## config.mk

```make
export PLATFORM = asap7
export DESIGN_NAME = mem_port_arbiter
export DESIGN_NICKNAME = d
export VERILOG_FILES = /design/src/rtl/mem_port_arbiter_pkg.sv /design/src/rtl/mem_port_arbiter_arb_pick.sv /design/src/rtl/mem_port_arbiter.sv
export SDC_FILE = /design/constraint.sdc
export NUM_CORES = 1
export LEC_CHECK = 0
export BUFFER_PORTS_ARGS = -buffer_cell BUFx2_ASAP7_75t_R
export CORE_MARGIN = 1
export CORE_UTILIZATION = 35
export CORNER = BC
export CTS_CLUSTER_SIZE = 10
export DETAILED_ROUTE_END_ITERATION = 10
export PLACE_DENSITY = 0.56
export SLEW_MARGIN = 20
export SYNTH_ARGS = -nofsm -noshare
export SYNTH_HDL_FRONTEND = slang
export SYNTH_SLANG_ARGS = --single-unit
```

## constraint.sdc

```tcl
# times in ps, capacitances in fF
create_clock -name mclk -period 405 [get_ports mclk]
set_input_delay 60.75 -clock mclk [delete_from_list [all_inputs] [get_ports mclk]]
set_output_delay 60.75 -clock mclk [all_outputs]
set_load 10 [all_outputs]
```

## src/rtl/mem_port_arbiter_pkg.sv

```systemverilog
// mem_port_arbiter_pkg: shared defaults, op encoding, FSM states and an index helper.
package mem_port_arbiter_pkg;

  localparam int DEF_AW = 20;
  localparam int DEF_DW = 8;
  // Width of busy_ch and the round-robin pointer; covers up to 8 channels.
  localparam int IDX_W  = 3;

  typedef enum logic {
    OP_RD = 1'b0,
    OP_WR = 1'b1
  } op_e;

  typedef enum logic [1:0] {
    ST_IDLE  = 2'd0,
    ST_ISSUE = 2'd1,
    ST_WAIT  = 2'd2
  } state_e;

  // Advance a channel index by one, wrapping back to 0 at n.
  function automatic logic [IDX_W-1:0] wrap_inc(input logic [IDX_W-1:0] idx, input int n);
    return (int'(idx) + 1 >= n) ? '0 : idx + IDX_W'(1);
  endfunction

endpackage

```

## src/rtl/mem_port_arbiter_arb_pick.sv

```systemverilog
// mem_port_arbiter_arb_pick: combinational picker. Chooses the lowest pending
// index at or above 'start', wrapping to the lowest pending index overall.
// Tying start to 0 gives fixed lowest-index-wins priority.
module mem_port_arbiter_arb_pick
  import mem_port_arbiter_pkg::*;
#(
  parameter int NCH = 2
) (
  input  logic [NCH-1:0]   pend,
  input  logic [IDX_W-1:0] start,
  output logic             any,
  output logic [NCH-1:0]   grant,
  output logic [IDX_W-1:0] idx
);

  logic             hi_hit;
  logic [IDX_W-1:0] hi_idx;
  logic [IDX_W-1:0] lo_idx;

  // Scan downwards so the last hit recorded is the lowest qualifying index.
  always_comb begin
    // NOTE: every variable written here gets a default first, so no path
    // leaves one unassigned and infers a latch.
    hi_hit = 1'b0;
    hi_idx = '0;
    lo_idx = '0;
    any    = 1'b0;
    grant  = '0;
    for (int i = NCH - 1; i >= 0; i--) begin
      if (pend[i]) begin
        any    = 1'b1;
        lo_idx = IDX_W'(i);
        if (i >= int'(start)) begin
          hi_hit = 1'b1;
          hi_idx = IDX_W'(i);
        end
      end
    end
    idx = hi_hit ? hi_idx : lo_idx;
    for (int i = 0; i < NCH; i++) begin
      grant[i] = any && (idx == IDX_W'(i));
    end
  end

endmodule

```

## src/rtl/mem_port_arbiter.sv

```systemverilog
// mem_port_arbiter: shares one byte-wide memory back end among NCH requesters
// using begin_wr/begin_rd/finish handshakes. Each channel owns a one-deep
// request slot; a single IDLE/ISSUE/WAIT FSM serves one slot at a time.
module mem_port_arbiter
  import mem_port_arbiter_pkg::*;
#(
  parameter int NCH     = 2,
  parameter int AW      = DEF_AW,
  parameter int DW      = DEF_DW,
  parameter int RR_MODE = 0
) (
  input  logic              mclk,
  input  logic              reset,
  input  logic [NCH-1:0]    ch_begin_wr,
  input  logic [NCH-1:0]    ch_begin_rd,
  input  logic [NCH*AW-1:0] ch_addr,
  input  logic [NCH*DW-1:0] ch_data_wr,
  output logic [NCH-1:0]    ch_finish,
  output logic [NCH*DW-1:0] ch_data_rd,
  output logic [NCH-1:0]    ch_overrun,
  output logic              mem_req,
  output logic              mem_we,
  output logic [AW-1:0]     mem_addr,
  output logic [DW-1:0]     mem_wdata,
  input  logic              mem_ack,
  input  logic [DW-1:0]     mem_rdata,
  output logic [2:0]        busy_ch
);

  state_e           state;
  state_e           state_nxt;
  logic             load;
  logic             done;
  logic [NCH-1:0]   pend;
  logic [NCH-1:0]   clr_pend;
  logic [NCH-1:0]   pick_grant;
  logic             pick_any;
  logic [IDX_W-1:0] pick_idx;
  logic [IDX_W-1:0] pick_start;
  logic [IDX_W-1:0] rr_ptr;
  op_e              slot_op   [NCH];
  logic [AW-1:0]    slot_addr [NCH];
  logic [DW-1:0]    slot_data [NCH];
  op_e              win_op;
  logic [AW-1:0]    win_addr;
  logic [DW-1:0]    win_data;

  for (genvar i = 0; i < NCH; i++) begin : g_slot
    logic          start_req;
    logic          pend_q;
    logic          overrun_q;
    logic          finish_q;
    op_e           op_q;
    logic [AW-1:0] addr_q;
    logic [DW-1:0] data_q;
    logic [DW-1:0] rdata_q;

    assign start_req   = ch_begin_wr[i] | ch_begin_rd[i];
    assign clr_pend[i] = done && (busy_ch == IDX_W'(i));

    // Pending/overrun flags, completion pulse and returned read data.
    always_ff @(posedge mclk or negedge reset) begin
      // NOTE: sequential state uses non-blocking assignments so every flop
      // samples pre-edge values regardless of block evaluation order.
      if (!reset) begin
        pend_q    <= 1'b0;
        overrun_q <= 1'b0;
        finish_q  <= 1'b0;
        rdata_q   <= '0;
      end else begin
        finish_q <= clr_pend[i];
        if (clr_pend[i] && !mem_we) rdata_q <= mem_rdata;
        if (start_req && pend_q) overrun_q <= 1'b1;
        if (clr_pend[i])         pend_q <= 1'b0;
        else if (start_req)      pend_q <= 1'b1;
      end
    end

    // Request payload, captured only while the slot is free.
    always_ff @(posedge mclk) begin
      // NOTE: payload flops are deliberately not reset; pend_q qualifies them,
      // so their power-up contents are never forwarded.
      if (start_req && !pend_q) begin
        op_q   <= ch_begin_wr[i] ? OP_WR : OP_RD;
        addr_q <= ch_addr[i*AW +: AW];
        data_q <= ch_data_wr[i*DW +: DW];
      end
    end

    assign pend[i]                = pend_q;
    assign ch_overrun[i]          = overrun_q;
    assign ch_finish[i]           = finish_q;
    assign ch_data_rd[i*DW +: DW] = rdata_q;
    assign slot_op[i]             = op_q;
    assign slot_addr[i]           = addr_q;
    assign slot_data[i]           = data_q;
  end

  assign pick_start = (RR_MODE != 0) ? rr_ptr : '0;

  mem_port_arbiter_arb_pick #(.NCH(NCH)) u_pick (
    .pend  (pend),
    .start (pick_start),
    .any   (pick_any),
    .grant (pick_grant),
    .idx   (pick_idx)
  );

  // Route the granted slot's payload towards the back-end registers.
  always_comb begin
    win_op   = OP_RD;
    win_addr = '0;
    win_data = '0;
    for (int i = 0; i < NCH; i++) begin
      if (pick_grant[i]) begin
        win_op   = slot_op[i];
        win_addr = slot_addr[i];
        win_data = slot_data[i];
      end
    end
  end

  // FSM state register.
  always_ff @(posedge mclk or negedge reset) begin
    if (!reset) state <= ST_IDLE;
    else        state <= state_nxt;
  end

  // Next state plus the grant (load) and completion (done) strobes.
  always_comb begin
    state_nxt = state;
    load      = 1'b0;
    done      = 1'b0;
    unique case (state)
      ST_IDLE: begin
        if (pick_any) begin
          load      = 1'b1;
          state_nxt = ST_ISSUE;
        end
      end
      ST_ISSUE: state_nxt = ST_WAIT;
      ST_WAIT: begin
        if (mem_ack) begin
          done      = 1'b1;
          state_nxt = ST_IDLE;
        end
      end
      default: state_nxt = ST_IDLE;
    endcase
  end

  // mem_req is only high in WAIT, so an ack outside WAIT has no effect.
  assign mem_req = (state == ST_WAIT);

  // Hold the winner's request on the back-end bus; track whom we serve.
  always_ff @(posedge mclk or negedge reset) begin
    if (!reset) begin
      mem_we    <= 1'b0;
      mem_addr  <= '0;
      mem_wdata <= '0;
      busy_ch   <= '0;
      rr_ptr    <= '0;
    end else if (load) begin
      mem_we    <= (win_op == OP_WR);
      mem_addr  <= win_addr;
      mem_wdata <= win_data;
      busy_ch   <= pick_idx;
      rr_ptr    <= wrap_inc(pick_idx, NCH);
    end else if (done) begin
      busy_ch   <= '0;
    end
  end

endmodule
```

# Word-level counts from Yosys, hierarchy flattened
# Cells that the tools add are included.
# Widths: inputs -> output; s select.
[op_classes]
n_eq_ne = 6
muxes = 25
bitwise_logic = 2
n_reduce_logical = 20
[ops]
columns = ["cell", "count"]
rows = [
  ["$mux 20", 2],
  ["$mux 1", 16],
  ["$mux 8", 2],
  ["$logic_and 1x1->1", 10],
  ["$logic_not 3->1", 2],
  ["$mux 3", 2],
  ["$pmux 2 s3", 1],
  ["$reduce_bool 2->1", 3],
  ["$mux 2", 2],
  ["$eq 3x1->1 const B", 1],
  ["$logic_not 1->1", 3],
  ["$eq 2x1->1 const B", 1],
  ["$eq 2x2->1 const B", 1],
  ["$logic_not 2->1", 1],
  ["$ne 2x1->1 const B", 1],
  ["$ne 2x2->1 const B", 1],
  ["$or 1x1->1", 2],
  ["$reduce_and 2->1", 1],
  ["$eq 1x1->1 const B", 1],
]
[totals]
ff_bits = 114
in_bits = 71
output_inout_bits = 53
word_cells = 72

# Logic depth before layout (Yosys ltp)
# Gate-level depths: netlist of run 1.
[depth]
depth_word = 6
depth_mapped = 6
depth_no_buf = 3

# By module
# Synthesis of run 1 repeated with hierarchy kept, for this count alone.
[unflattened]
hier_cells = 483
hier_area_um2 = 70.159
[modules_own_cells]
columns = ["module", "n_inst", "cells_each", "area_per_inst_um2", "seq_area_each_um2"]
rows = [
  ["mem_port_arbiter", 1, 473, 69.240, 38.141],
  ["mem_port_arbiter_arb_pick", 1, 10, 0.919, 0.000],
]

# Least setup slack after synthesis of run 1
# OpenSTA, ideal clock, no wires.
[synth_timing]
kind = "input-to-reg"
from = "in mem_ack"
to = "reg g_slot[0].rdata_q[6]"
setup_time_ps = 5.4
t_arrival_ps = 154.6
t_required_ps = 399.6
slack_ps = 244.9
path_stages = 5
path_buffers = 2
path_cell_list = "BUFx4f > NAND2x1 > BUFx3 > OR5x1 > OA21x2"
[synth_via]
elab_chain_cells = 4
[synth_rtl]
columns = ["item", "line_no", "rtl"]
rows = [
  ["start, declared", "mem_port_arbiter.sv:25", "input logic mem_ack,"],
  ["$mux 1", "mem_port_arbiter.sv:143", "if (mem_ack) begin"],
  ["$mux 1", "mem_port_arbiter.sv:134", "unique case (state)"],
  ["$logic_and 1x1->1", "mem_port_arbiter.sv:59", "assign clr_pend[i] = done && (busy_ch == IDX_W'(i));"],
  ["$logic_and 1x1->1", "mem_port_arbiter.sv:72", "if (clr_pend[i] && !mem_we) rdata_q <= mem_rdata;"],
  ["end signal, assigned", "mem_port_arbiter.sv:72", ""],
  ["end, declared", "mem_port_arbiter.sv:56", "logic [DW-1:0] rdata_q;"],
]
# Every way passes these cells.
# A chain may end at the register's enable or synchronous reset.

# Worst setup path in the final report of run 1
[layout_timing]
from = "reg state[1]"
to = "out mem_req"
[layout_via]
elab_chain_cells = 1
[layout_rtl]
columns = ["item", "line_no", "rtl"]
rows = [
  ["start, declared", "mem_port_arbiter.sv:30", "state_e state;"],
  ["start signal, assigned", "mem_port_arbiter.sv:126", "else state <= state_nxt;"],
  ["$eq 2x2->1", "mem_port_arbiter.sv:153", "assign mem_req = (state == ST_WAIT);"],
  ["end, declared", "mem_port_arbiter.sv:21", "output logic mem_req,"],
]
# Every way passes these cells.

==> impl_metrics.py, run 1 <==
metrics = {
    "outcome": {
        "status": "completed",
    },
    "power": {
        "switching_share": 0.405,
        "pwr-share-comb": 0.503,
        "vdd_drop_max_mv": 5.56,
        "p_clk_frac": 0.132,
        "p_total_uw": 2400,
        "p_seq_frac": 0.365,
        "powerDensity_nw_per_um2": 27800,
        "p_int_uw": 1430,
        "p_switching_uw": 973,
        "p_leak_uw": 0.0437,
    },
    "global_routing": {
        "overflow": 0,
        "grt_max_degree": 64,
        "first_global_vias": 4683,
        "grt_usage": 0.0694,
        "grt_pass1_wl_um": 2350,
    },
    "run": {
        "cap_violations": 0,
    },
    "floorplan": {
        "start_util": 0.355,
        "die_area_um2": 271,
        "fp-row-count": 53,
        "io_pins": 124,
        "die_w_um": 16.5,
        "die_h_um": 16.5,
        "coreArea_um2": 206,
    },
    "cts": {
        "clock_latency_ps": 51,
        "root_buffer": "BUFx4",
        "cts_sinks": 112,
        "cts.clk_slew.worst_paths_ps": 24,
        "cts_resized": 0,
        "cts_htree_levels": 3,
        "cts_setup_buffers": 0,
        "holdBufCountCts": 0,
        "cts.path.max_buffers": 2,
        "cts-buffers-inserted": 9,
        "cts_tree": "done",
    },
    "yosys": {
        "ys_seq_elements": 112,
        "yosysTopAreaCell": "DFFASRHQNx1",
        "synthSimpleGateAreaFrac": 0.144,
        "synth_cell_types": 25,
        "synth_most_common_cell": "AO21x1",
        "seq_area_frac_synth": 0.510,
        "avgSynthCellArea_um2": 0.138,
        "synth.area.top_cells": "DFFASRHQNx1 (28%), DFFHQNx1 (23%), AO21x1 (12%), OA21x2 (8.9%), NOR2x1 (8.6%)",
        "synth_adder_area_share": 0,
        "synth_compound_area_frac": 0.246,
        "synthArstFlopShare": 0.482,
        "synth_comb_area_leader": "compound AO/OA/AOI/OAI gates",
        "synth_xor_area_frac": 0,
        "synthCells": 530,
        "synth_commonest_cells": "AO21x1 (99), NOR2x1 (72), INVx1 (69)",
        "synth_flop_cell": "DFFHQNx1",
        "syn-cell-area_um2": 73.3,
        "synth_top_area_share": 0.279,
        "yosys_warnings": 1,
    },
    "final_layout": {
        "diodes": 0,
        "multi_input_area_um2": 28.6,
        "seq_area_um2": 37.4,
        "fin_util": 0.419,
        "nets": 746,
        "layout-drive-gt1-share": 0.329,
        "fill_cells": 1134,
        "design_area_um2": 86.5,
        "synthToLayoutAreaGrowth_pct": 18.0,
    },
    "sta": {
        "setup_viol": 0,
        "period_share": 0.691,
        "slew_violations": 0,
        "whs_ps": 19.9,
        "period_minus_slack_ps": 280,
        "fmax_mhz": 3570,
        "finalSetupTns_ps": 0,
        "clock_skew_ps": 4.32,
        "relSlewSlack": 0.416,
        "rsz0062_at_grt": "no",
        "hold_violations": 0,
        "tightest_slew_ps": 187,
    },
    "setup_path": {
        "criticalPathCategory": "flop to output port",
        "cp_data_required_time_ps": 344,
        "cp-start-kind": "flop",
        "worstSetupEndpointType": "output port",
        "cp_max_fo": 21,
        "critical_path_arrival_ps": 219,
    },
    "detailed_routing": {
        "dr_total_vias": 4921,
        "drc": 0,
        "drt_first_pass_iters": 3,
        "wl_um": 1510,
        "drt_iter0_drc": 79,
        "wl_per_cell_um": 1.92,
        "ant_nets": 0,
        "viasPerCell": 6.26,
    },
    "worst_hold_path": {
        "worstHoldPathType": "input pin to flop",
    },
    "place": {
        "gp_congestion": 0.554,
        "dp_hpwl_um": 1140,
        "dpl_cell_area_um2": 83.7,
        "numPortBuffers": 121,
    },
}
[sequential cells by signal, summed over array words and instances, names as in the netlist]
| register | cells |
|---|---|
| busy_ch | 1 |
| g_slot.addr_q | 40 |
| g_slot.data_q | 16 |
| g_slot.finish_q | 2 |
| g_slot.op_q | 2 |
| g_slot.overrun_q | 2 |
| g_slot.pend_q | 2 |
| g_slot.rdata_q | 16 |
| mem_addr | 20 |
| mem_wdata | 8 |
| mem_we | 1 |
| state | 2 |
[area by class of cell]
class | instances | share of cell area
multi-input cells | 301 | 0.330
inverters | 70 | 0.0356
clock buffers | 13 | 0.0285
clock inverters | 3 | 0.00303
repair buffers | 125 | 0.106
flip-flops and latches | 112 | 0.432
tie cells | 56 | 0.0283
well taps | 106 | 0.0357
[critical path: stages, from the launching register on]
cell	delay (ps)
DFFASRHQNx1	83
INVx1	32
AND2x2	25
BUFx2	25
[stage by stage]
stage	worst slack (ps)	cells
2_1_floorplan	245	584
3_3_place_gp	165	770
3_5_place_dp	160	770
4_1_cts	125	786
5_1_grt	115	786
6_report	125	786
[path summary, 6_finish.rpt]
kind | startpoint | to | slack (ps) | cells past startpoint
worst max-delay path | state[1] | mem_req | 125 | 3
worst min-delay path | ch_data_wr[8] | g_slot[1].data_q[0] | 20 | 2
worst max register to register | state[1] | mem_addr[13] | 153 | 3
worst min register to register | g_slot[1].overrun_q | g_slot[1].overrun_q | 38 | 1
max in group asynchronous | reset | mem_wdata[6] | 326 | 1
min in group asynchronous | reset | g_slot[1].rdata_q[0] | 39 | 1
[cells by family (layout without fill, tap and decap cells)]
group,Yosys count,in the layout
AOI/OAI and AO/OA,187,187
buffers and inverters,115,211
other,2,56
and+or+nand+nor,114,114
DFF,112,112
[cell usage in the layout, fill, tap and decap left out]
cell type and count:
BUFx3 4, AND5x1 2, DFFASRHQNx1 54, NAND2x1 3, AOI21x1 2, INVx1 69
BUFx24 3, INVx3 1, DFFHQNx1 58, INVx2 1, AO32x1 1, AND4x1 2
OAI21x1 21, TIEHIx1 54, OA21x2 64, INVx5 1, BUFx4 9, AND2x2 16
NOR2x1 72, BUFx2 121, OR2x2 1, NAND2x2 1, OR3x1 1, OR5x1 16
TIELOx1 2, BUFx12 1, INVx4 1, AO21x1 99
[per-layer routing]
metal | routed length (um) | GRT usage
M7 | 0 | 0
M6 | 0 | 0
M5 | 77 | 0.0276
M4 | 123 | 0.0216
M3 | 661 | 0.123
M2 | 652 | 0.171
[power groups by stage]
stage                     Sequential [uW]  Clock [uW]  Combinational [uW]
after floorplan                       866           0                1090
after global placement                893           0                1200
after detailed placement              896           0                1210
after CTS                             879         322                1220
after global routing                  890         334                1260
final                                 878         318                1210
(Power assumes the default switching activity.)
==> inputs of run 2 (changes only) <==
==> constraint.sdc (replaced) <==
# times in ps, capacitances in fF
create_clock -name mclk -period 270 [get_ports mclk]
set_input_delay 40.5 -clock mclk [delete_from_list [all_inputs] [get_ports mclk]]
set_output_delay 40.5 -clock mclk [all_outputs]
set_load 10 [all_outputs]
==> run 2 against run 1 <==
Non-clock buffer count increased by 43. Sequential power increased by 50%. Global-route usage about the same. Final area increased by 3.8%. First-iteration DRC count up 70%. Cell count is 5.5% higher. Wire length up 0.20%. Critical path depth unchanged. Combinational power increased by 50%. Worst hold slack got worse by 15 ps. Total power increased by 47%. Register-to-register slack worse by 89 ps. Critical endpoint unchanged. Largest power group unchanged.
==> impl_metrics.py, run 2 (synthesis gave the netlist of run 1 again) <==
metrics = {
    "outcome": {
        "status": "completed",
    },
    "floorplan": {
        "die_w_um": 16.5,
        "coreArea_um2": 206,
        "die_h_um": 16.5,
        "io_pins": 124,
        "fp-row-count": 53,
        "die_area_um2": 271,
        "start_util": 0.355,
    },
    "setup_path": {
        "worstSetupEndpointType": "output port",
        "cp_data_required_time_ps": 230,
        "critical_path_arrival_ps": 219,
        "cp-start-kind": "flop",
        "slowest_delay_ps": 84,
        "crit_chain": "INVx1 > AND2x2 > BUFx2",
        "slowest_stage": "DFFASRHQNx1",
        "criticalPathCategory": "flop to output port",
        "cp_max_fo": 21,
    },
    "cts": {
        "cts_htree_levels": 3,
        "root_buffer": "BUFx4",
        "cts_resized": 0,
        "cts.path.max_buffers": 2,
        "cts_tree": "done",
        "cts.clk_slew.worst_paths_ps": 26,
        "cts_sinks": 112,
        "clock_latency_ps": 52,
        "cts-buffers-inserted": 9,
    },
    "detailed_routing": {
        "wl_per_cell_um": 1.83,
        "drt_iter0_drc": 134,
        "viasPerCell": 6.18,
        "dr_total_vias": 5120,
        "ant_nets": 0,
        "drc": 0,
        "drt_first_pass_iters": 4,
        "wl_um": 1520,
    },
    "sta": {
        "fmax_mhz": 3850,
        "hold_violations": 0,
        "period_share": 0.962,
        "finalSetupTns_ps": 0,
        "slew_violations": 0,
        "rsz0062_at_grt": "no",
        "period_minus_slack_ps": 260,
        "clock_skew_ps": 4.30,
        "setup_viol": 0,
        "relSlewSlack": 0.400,
        "tightest_slew_ps": 192,
    },
    "final_layout": {
        "layoutNonFillerInstCount": 829,
        "final_common_cell": "BUFx2",
        "largest_reg_flops": 40,
        "layout-drive-gt1-share": 0.369,
        "fin_util": 0.435,
        "reg_top3": "g_slot.addr_q x40, mem_addr x20",
        "design_area_um2": 89.8,
        "nets": 789,
        "diodes": 0,
        "largest_register": "g_slot.addr_q",
        "synthToLayoutAreaGrowth_pct": 22.5,
        "final_cell_mix": "BUFx2 (161), AO21x1 (99), NOR2x1 (72)",
    },
    "worst_hold_path": {
        "worstHoldPathType": "input pin to flop",
    },
    "power": {
        "vdd_drop_max_mv": 9.40,
        "powerDensity_nw_per_um2": 39300,
        "p_leak_uw": 0.0452,
    },
    "place": {
        "dp_hpwl_um": 1140,
        "gp_congestion": 0.575,
        "dpl.cell_count": 773,
        "numPortBuffers": 121,
        "dpl_cell_area_um2": 84.2,
    },
    "global_routing": {
        "overflow": 0,
        "first_global_vias": 4829,
        "grt_max_degree": 62,
        "grt_usage": 0.0697,
        "grt_pass1_wl_um": 2380,
    },
    "run": {
        "cap_violations": 0,
    },
}
run 2: changes by cell type in the layout (fill, tap and decap cells not counted), moves of 2 or more:
cell / delta
BUFx6f: +3
BUFx24: -2
CKINVDCx5p33: +2
BUFx2: +40
run 2: final timing paths:
check / startpoint / endpoint / slack (ps) / depth (start not counted)
worst max-delay path: state[1] / mem_req / 10 / 3
worst min-delay path: ch_begin_wr[1] / g_slot[1].op_q / 5 / 2
worst max register to register: state[1] / g_slot[0].rdata_q[4] / 63 / 3
worst min register to register: g_slot[0].overrun_q / g_slot[0].overrun_q / 38 / 1
max in group asynchronous: reset / mem_addr[7] / 210 / 1
min in group asynchronous: reset / g_slot[1].rdata_q[3] / 15 / 1
run 2: cell type report:
cell class / count / area [um^2]
fill: 1088 / 117
multi-input combinational: 301 / 28.6
inverter: 70 / 3.08
tie: 56 / 2.45
sequential: 112 / 37.4
tap: 106 / 3.09
clock buffer: 10 / 1.36
timing repair buffer: 168 / 12.5
clock inverter: 6 / 1.30
run 2: through the flow:
stage	total power [uW]	hold slack, ps	setup WS, ps
after detailed placement	3160	38.1	66.9
after global placement	3150	37.3	65.7
after global routing	3650	1.43	0.353
after CTS	3550	2.02	9.63
final	3530	4.90	10.2
after floorplan	2930	23.6	120
run 2: power breakdown:
| group | switching [uW] | internal [uW] | total [uW] | leakage, uW |
|---|---|---|---|---|
| sequential | 190 | 1130 | 1320 | 0.0151 |
| combinational | 1060 | 764 | 1820 | 0.0284 |
| clock | 235 | 151 | 387 | 0.00169 |
run 2: worst max-delay path: cells and delay by family (launching register included):
family | cells | cell delay [ps]
and+or+nand+nor | 1 | 25
buffers and inverters | 2 | 57
DFF | 1 | 84
run 2: timing repair:
item                      in CTS  in global routing
setup buffers                  0                  0
hold endpoints to repair      40                  0
hold buffers                  40                  0
run 2: routing by layer:
metal / vias up / global-route usage / wire length [um]
M3: 279 / 0.126 / 667
M4: 75 / 0.0202 / 127
M5: 0 / 0.0285 / 79
M2: 2722 / 0.169 / 641
M1: 2044 / - / -
M6: 0 / 0 / 0
M7: - / 0 / 0
==> inputs of run 3 (changes only) <==
--- a/config.mk
+++ b/config.mk
@@ -12,6 +12,7 @@
 export CTS_CLUSTER_SIZE = 10
 export DETAILED_ROUTE_END_ITERATION = 10
 export PLACE_DENSITY = 0.56
+export SETUP_SLACK_MARGIN = 30.0
 export SLEW_MARGIN = 20
 export SYNTH_ARGS = -nofsm -noshare
 export SYNTH_HDL_FRONTEND = slang
==> run 3 against run 2 <==
Global-route usage hardly changed. Clock skew decreased by 0.070 ps. Register-to-register slack improved by 7 ps. Total power increased by 0.38%. Final area up 0.31%. Flip-flop and latch count unchanged. Wire length is 0.20% higher. Combinational power about the same. Utilization increased by 0.13 points. Via count rose by 0.20%. Sequential power is essentially flat. Critical path depth is 1 lower. Highest routed layer unchanged.
==> impl_metrics.py, run 3 (synthesis gave the netlist of run 1 again) <==
metrics = {
    "sta": {
        "period_share": 0.852,
        "rsz0062_at_grt": "no",
        "clock_skew_ps": 4.23,
        "slew_violations": 0,
        "layout_setup_ws_ps": 39.9,
        "tightest_slew_ps": 194,
        "finalSetupTns_ps": 0,
        "setup_viol": 0,
        "hold_violations": 0,
        "fmax_mhz": 4350,
        "period_minus_slack_ps": 230,
        "relSlewSlack": 0.392,
    },
    "detailed_routing": {
        "dr_total_vias": 5130,
        "drc": 0,
        "viasPerCell": 6.17,
        "ant_nets": 0,
        "drt_first_pass_iters": 4,
        "drt_iter0_drc": 151,
        "wl_um": 1520,
        "wl_per_cell_um": 1.83,
    },
    "cts": {
        "cts.clk_slew.worst_paths_ps": 26,
        "root_buffer": "BUFx4",
        "cts_htree_levels": 3,
        "cts_tree": "done",
        "cts.path.max_buffers": 2,
        "cts_sinks": 112,
        "cts-buffers-inserted": 9,
        "clock_latency_ps": 52,
    },
    "setup_path": {
        "critical_path_arrival_ps": 190,
        "slowest_stage": "DFFASRHQNx1",
        "cp-start-kind": "flop",
        "criticalPathCategory": "flop to output port",
        "crit_chain": "INVx2 > BUFx2",
        "critPathBufInv": 2,
        "rrSetupSlack_ps": 70,
        "cp_max_fo": 12,
        "worstSetupEndpointType": "output port",
        "cp_data_required_time_ps": 230,
        "crit_family": "flip-flops",
        "slowest_delay_ps": 73,
    },
    "final_layout": {
        "final_cell_mix": "BUFx2 (161), AO21x1 (99), NOR2x1 (72)",
        "reg_top3": "g_slot.addr_q x40, mem_addr x20",
        "diodes": 0,
        "nets": 792,
        "fill_cells": 1090,
        "largest_register": "g_slot.addr_q",
        "largest_reg_flops": 40,
        "seq_area_um2": 37.4,
        "final_common_cell": "BUFx2",
        "design_area_um2": 90.0,
        "synthToLayoutAreaGrowth_pct": 22.9,
        "multi_input_area_um2": 28.6,
        "layoutNonFillerInstCount": 832,
        "layout-drive-gt1-share": 0.373,
    },
    "place": {
        "dp_hpwl_um": 1140,
        "pre_cts_slack_ps": 66.9,
        "dpl.cell_count": 773,
        "numPortBuffers": 121,
        "dpl_cell_area_um2": 84.2,
        "gp_congestion": 0.575,
    },
    "run": {
        "cap_violations": 0,
    },
    "power": {
        "vdd_drop_max_mv": 9.41,
        "powerDensity_nw_per_um2": 39300,
        "p_int_uw": 2050,
        "p_seq_frac": 0.370,
        "p_leak_uw": 0.0455,
        "pwr-share-comb": 0.521,
        "switching_share": 0.420,
        "p_switching_uw": 1490,
        "p_clk_frac": 0.109,
    },
    "worst_hold_path": {
        "worstHoldPathType": "input pin to flop",
    },
    "floorplan": {
        "coreArea_um2": 206,
        "die_w_um": 16.5,
        "io_pins": 124,
        "die_area_um2": 271,
        "start_util": 0.355,
        "fp-row-count": 53,
        "die_h_um": 16.5,
    },
    "global_routing": {
        "grt_pass1_wl_um": 2390,
        "first_global_vias": 4839,
        "grt_max_degree": 62,
        "grt_usage": 0.0699,
        "overflow": 0,
    },
    "outcome": {
        "status": "completed",
    },
}
[run 3: through the flow]
step	util	hold WS [ps]	power, uW
after detailed placement	0.408	38.1	3160
after global routing	0.436	1.43	3660
after global placement	0.408	37.3	3150
after floorplan	-	23.6	2930
final	0.436	4.75	3540
after CTS	0.436	2.02	3550
[run 3: what timing repair did]
action	4_1_cts	5_1_grt
endpoints found under the setup margin	2	1
gates cloned	0	0
setup buffers	1	2
hold buffers	40	0
gates resized for setup	1	0
hold endpoints to repair	40	0
[run 3: path summary, 6_finish.rpt]
kind / startpoint / to / cells after the start
max: busy_ch[0] / busy_ch[0] / 2
min: ch_begin_wr[1] / g_slot[1].op_q / 2
max reg2reg: g_slot[0].pend_q / g_slot[0].addr_q[2] / 4
min reg2reg: g_slot[0].overrun_q / g_slot[0].overrun_q / 1
max in group asynchronous: reset / mem_addr[7] / 1
min in group asynchronous: reset / g_slot[1].rdata_q[3] / 1
[run 3: layer usage]
metal / routed length (um) / vias up / GRT usage
M7: 0 / - / 0
M6: 0 / 0 / 0
M5: 79 / 0 / 0.0285
M4: 132 / 73 / 0.0202
M3: 669 / 272 / 0.127
M2: 638 / 2735 / 0.170
M1: - / 2050 / -
[run 3: power by group through the flow]
stage	Sequential, uW	Clock [uW]	Combinational [uW]
2_1_floorplan	1300	0	1630
3_3_place_gp	1340	0	1800
3_5_place_dp	1340	0	1820
4_1_cts	1310	394	1840
5_1_grt	1330	411	1920
6_report	1310	386	1840
[run 3: area by class of cell]
cell class                      instances  share of cell area
Clock buffer                           10              0.0151
Clock inverter                          6              0.0144
Inverter                               70              0.0343
Multi-Input combinational cell        301               0.317
Sequential cell                       112               0.415
Tap cell                              106              0.0343
Tie cell                               56              0.0272
Timing Repair Buffer                  171               0.142
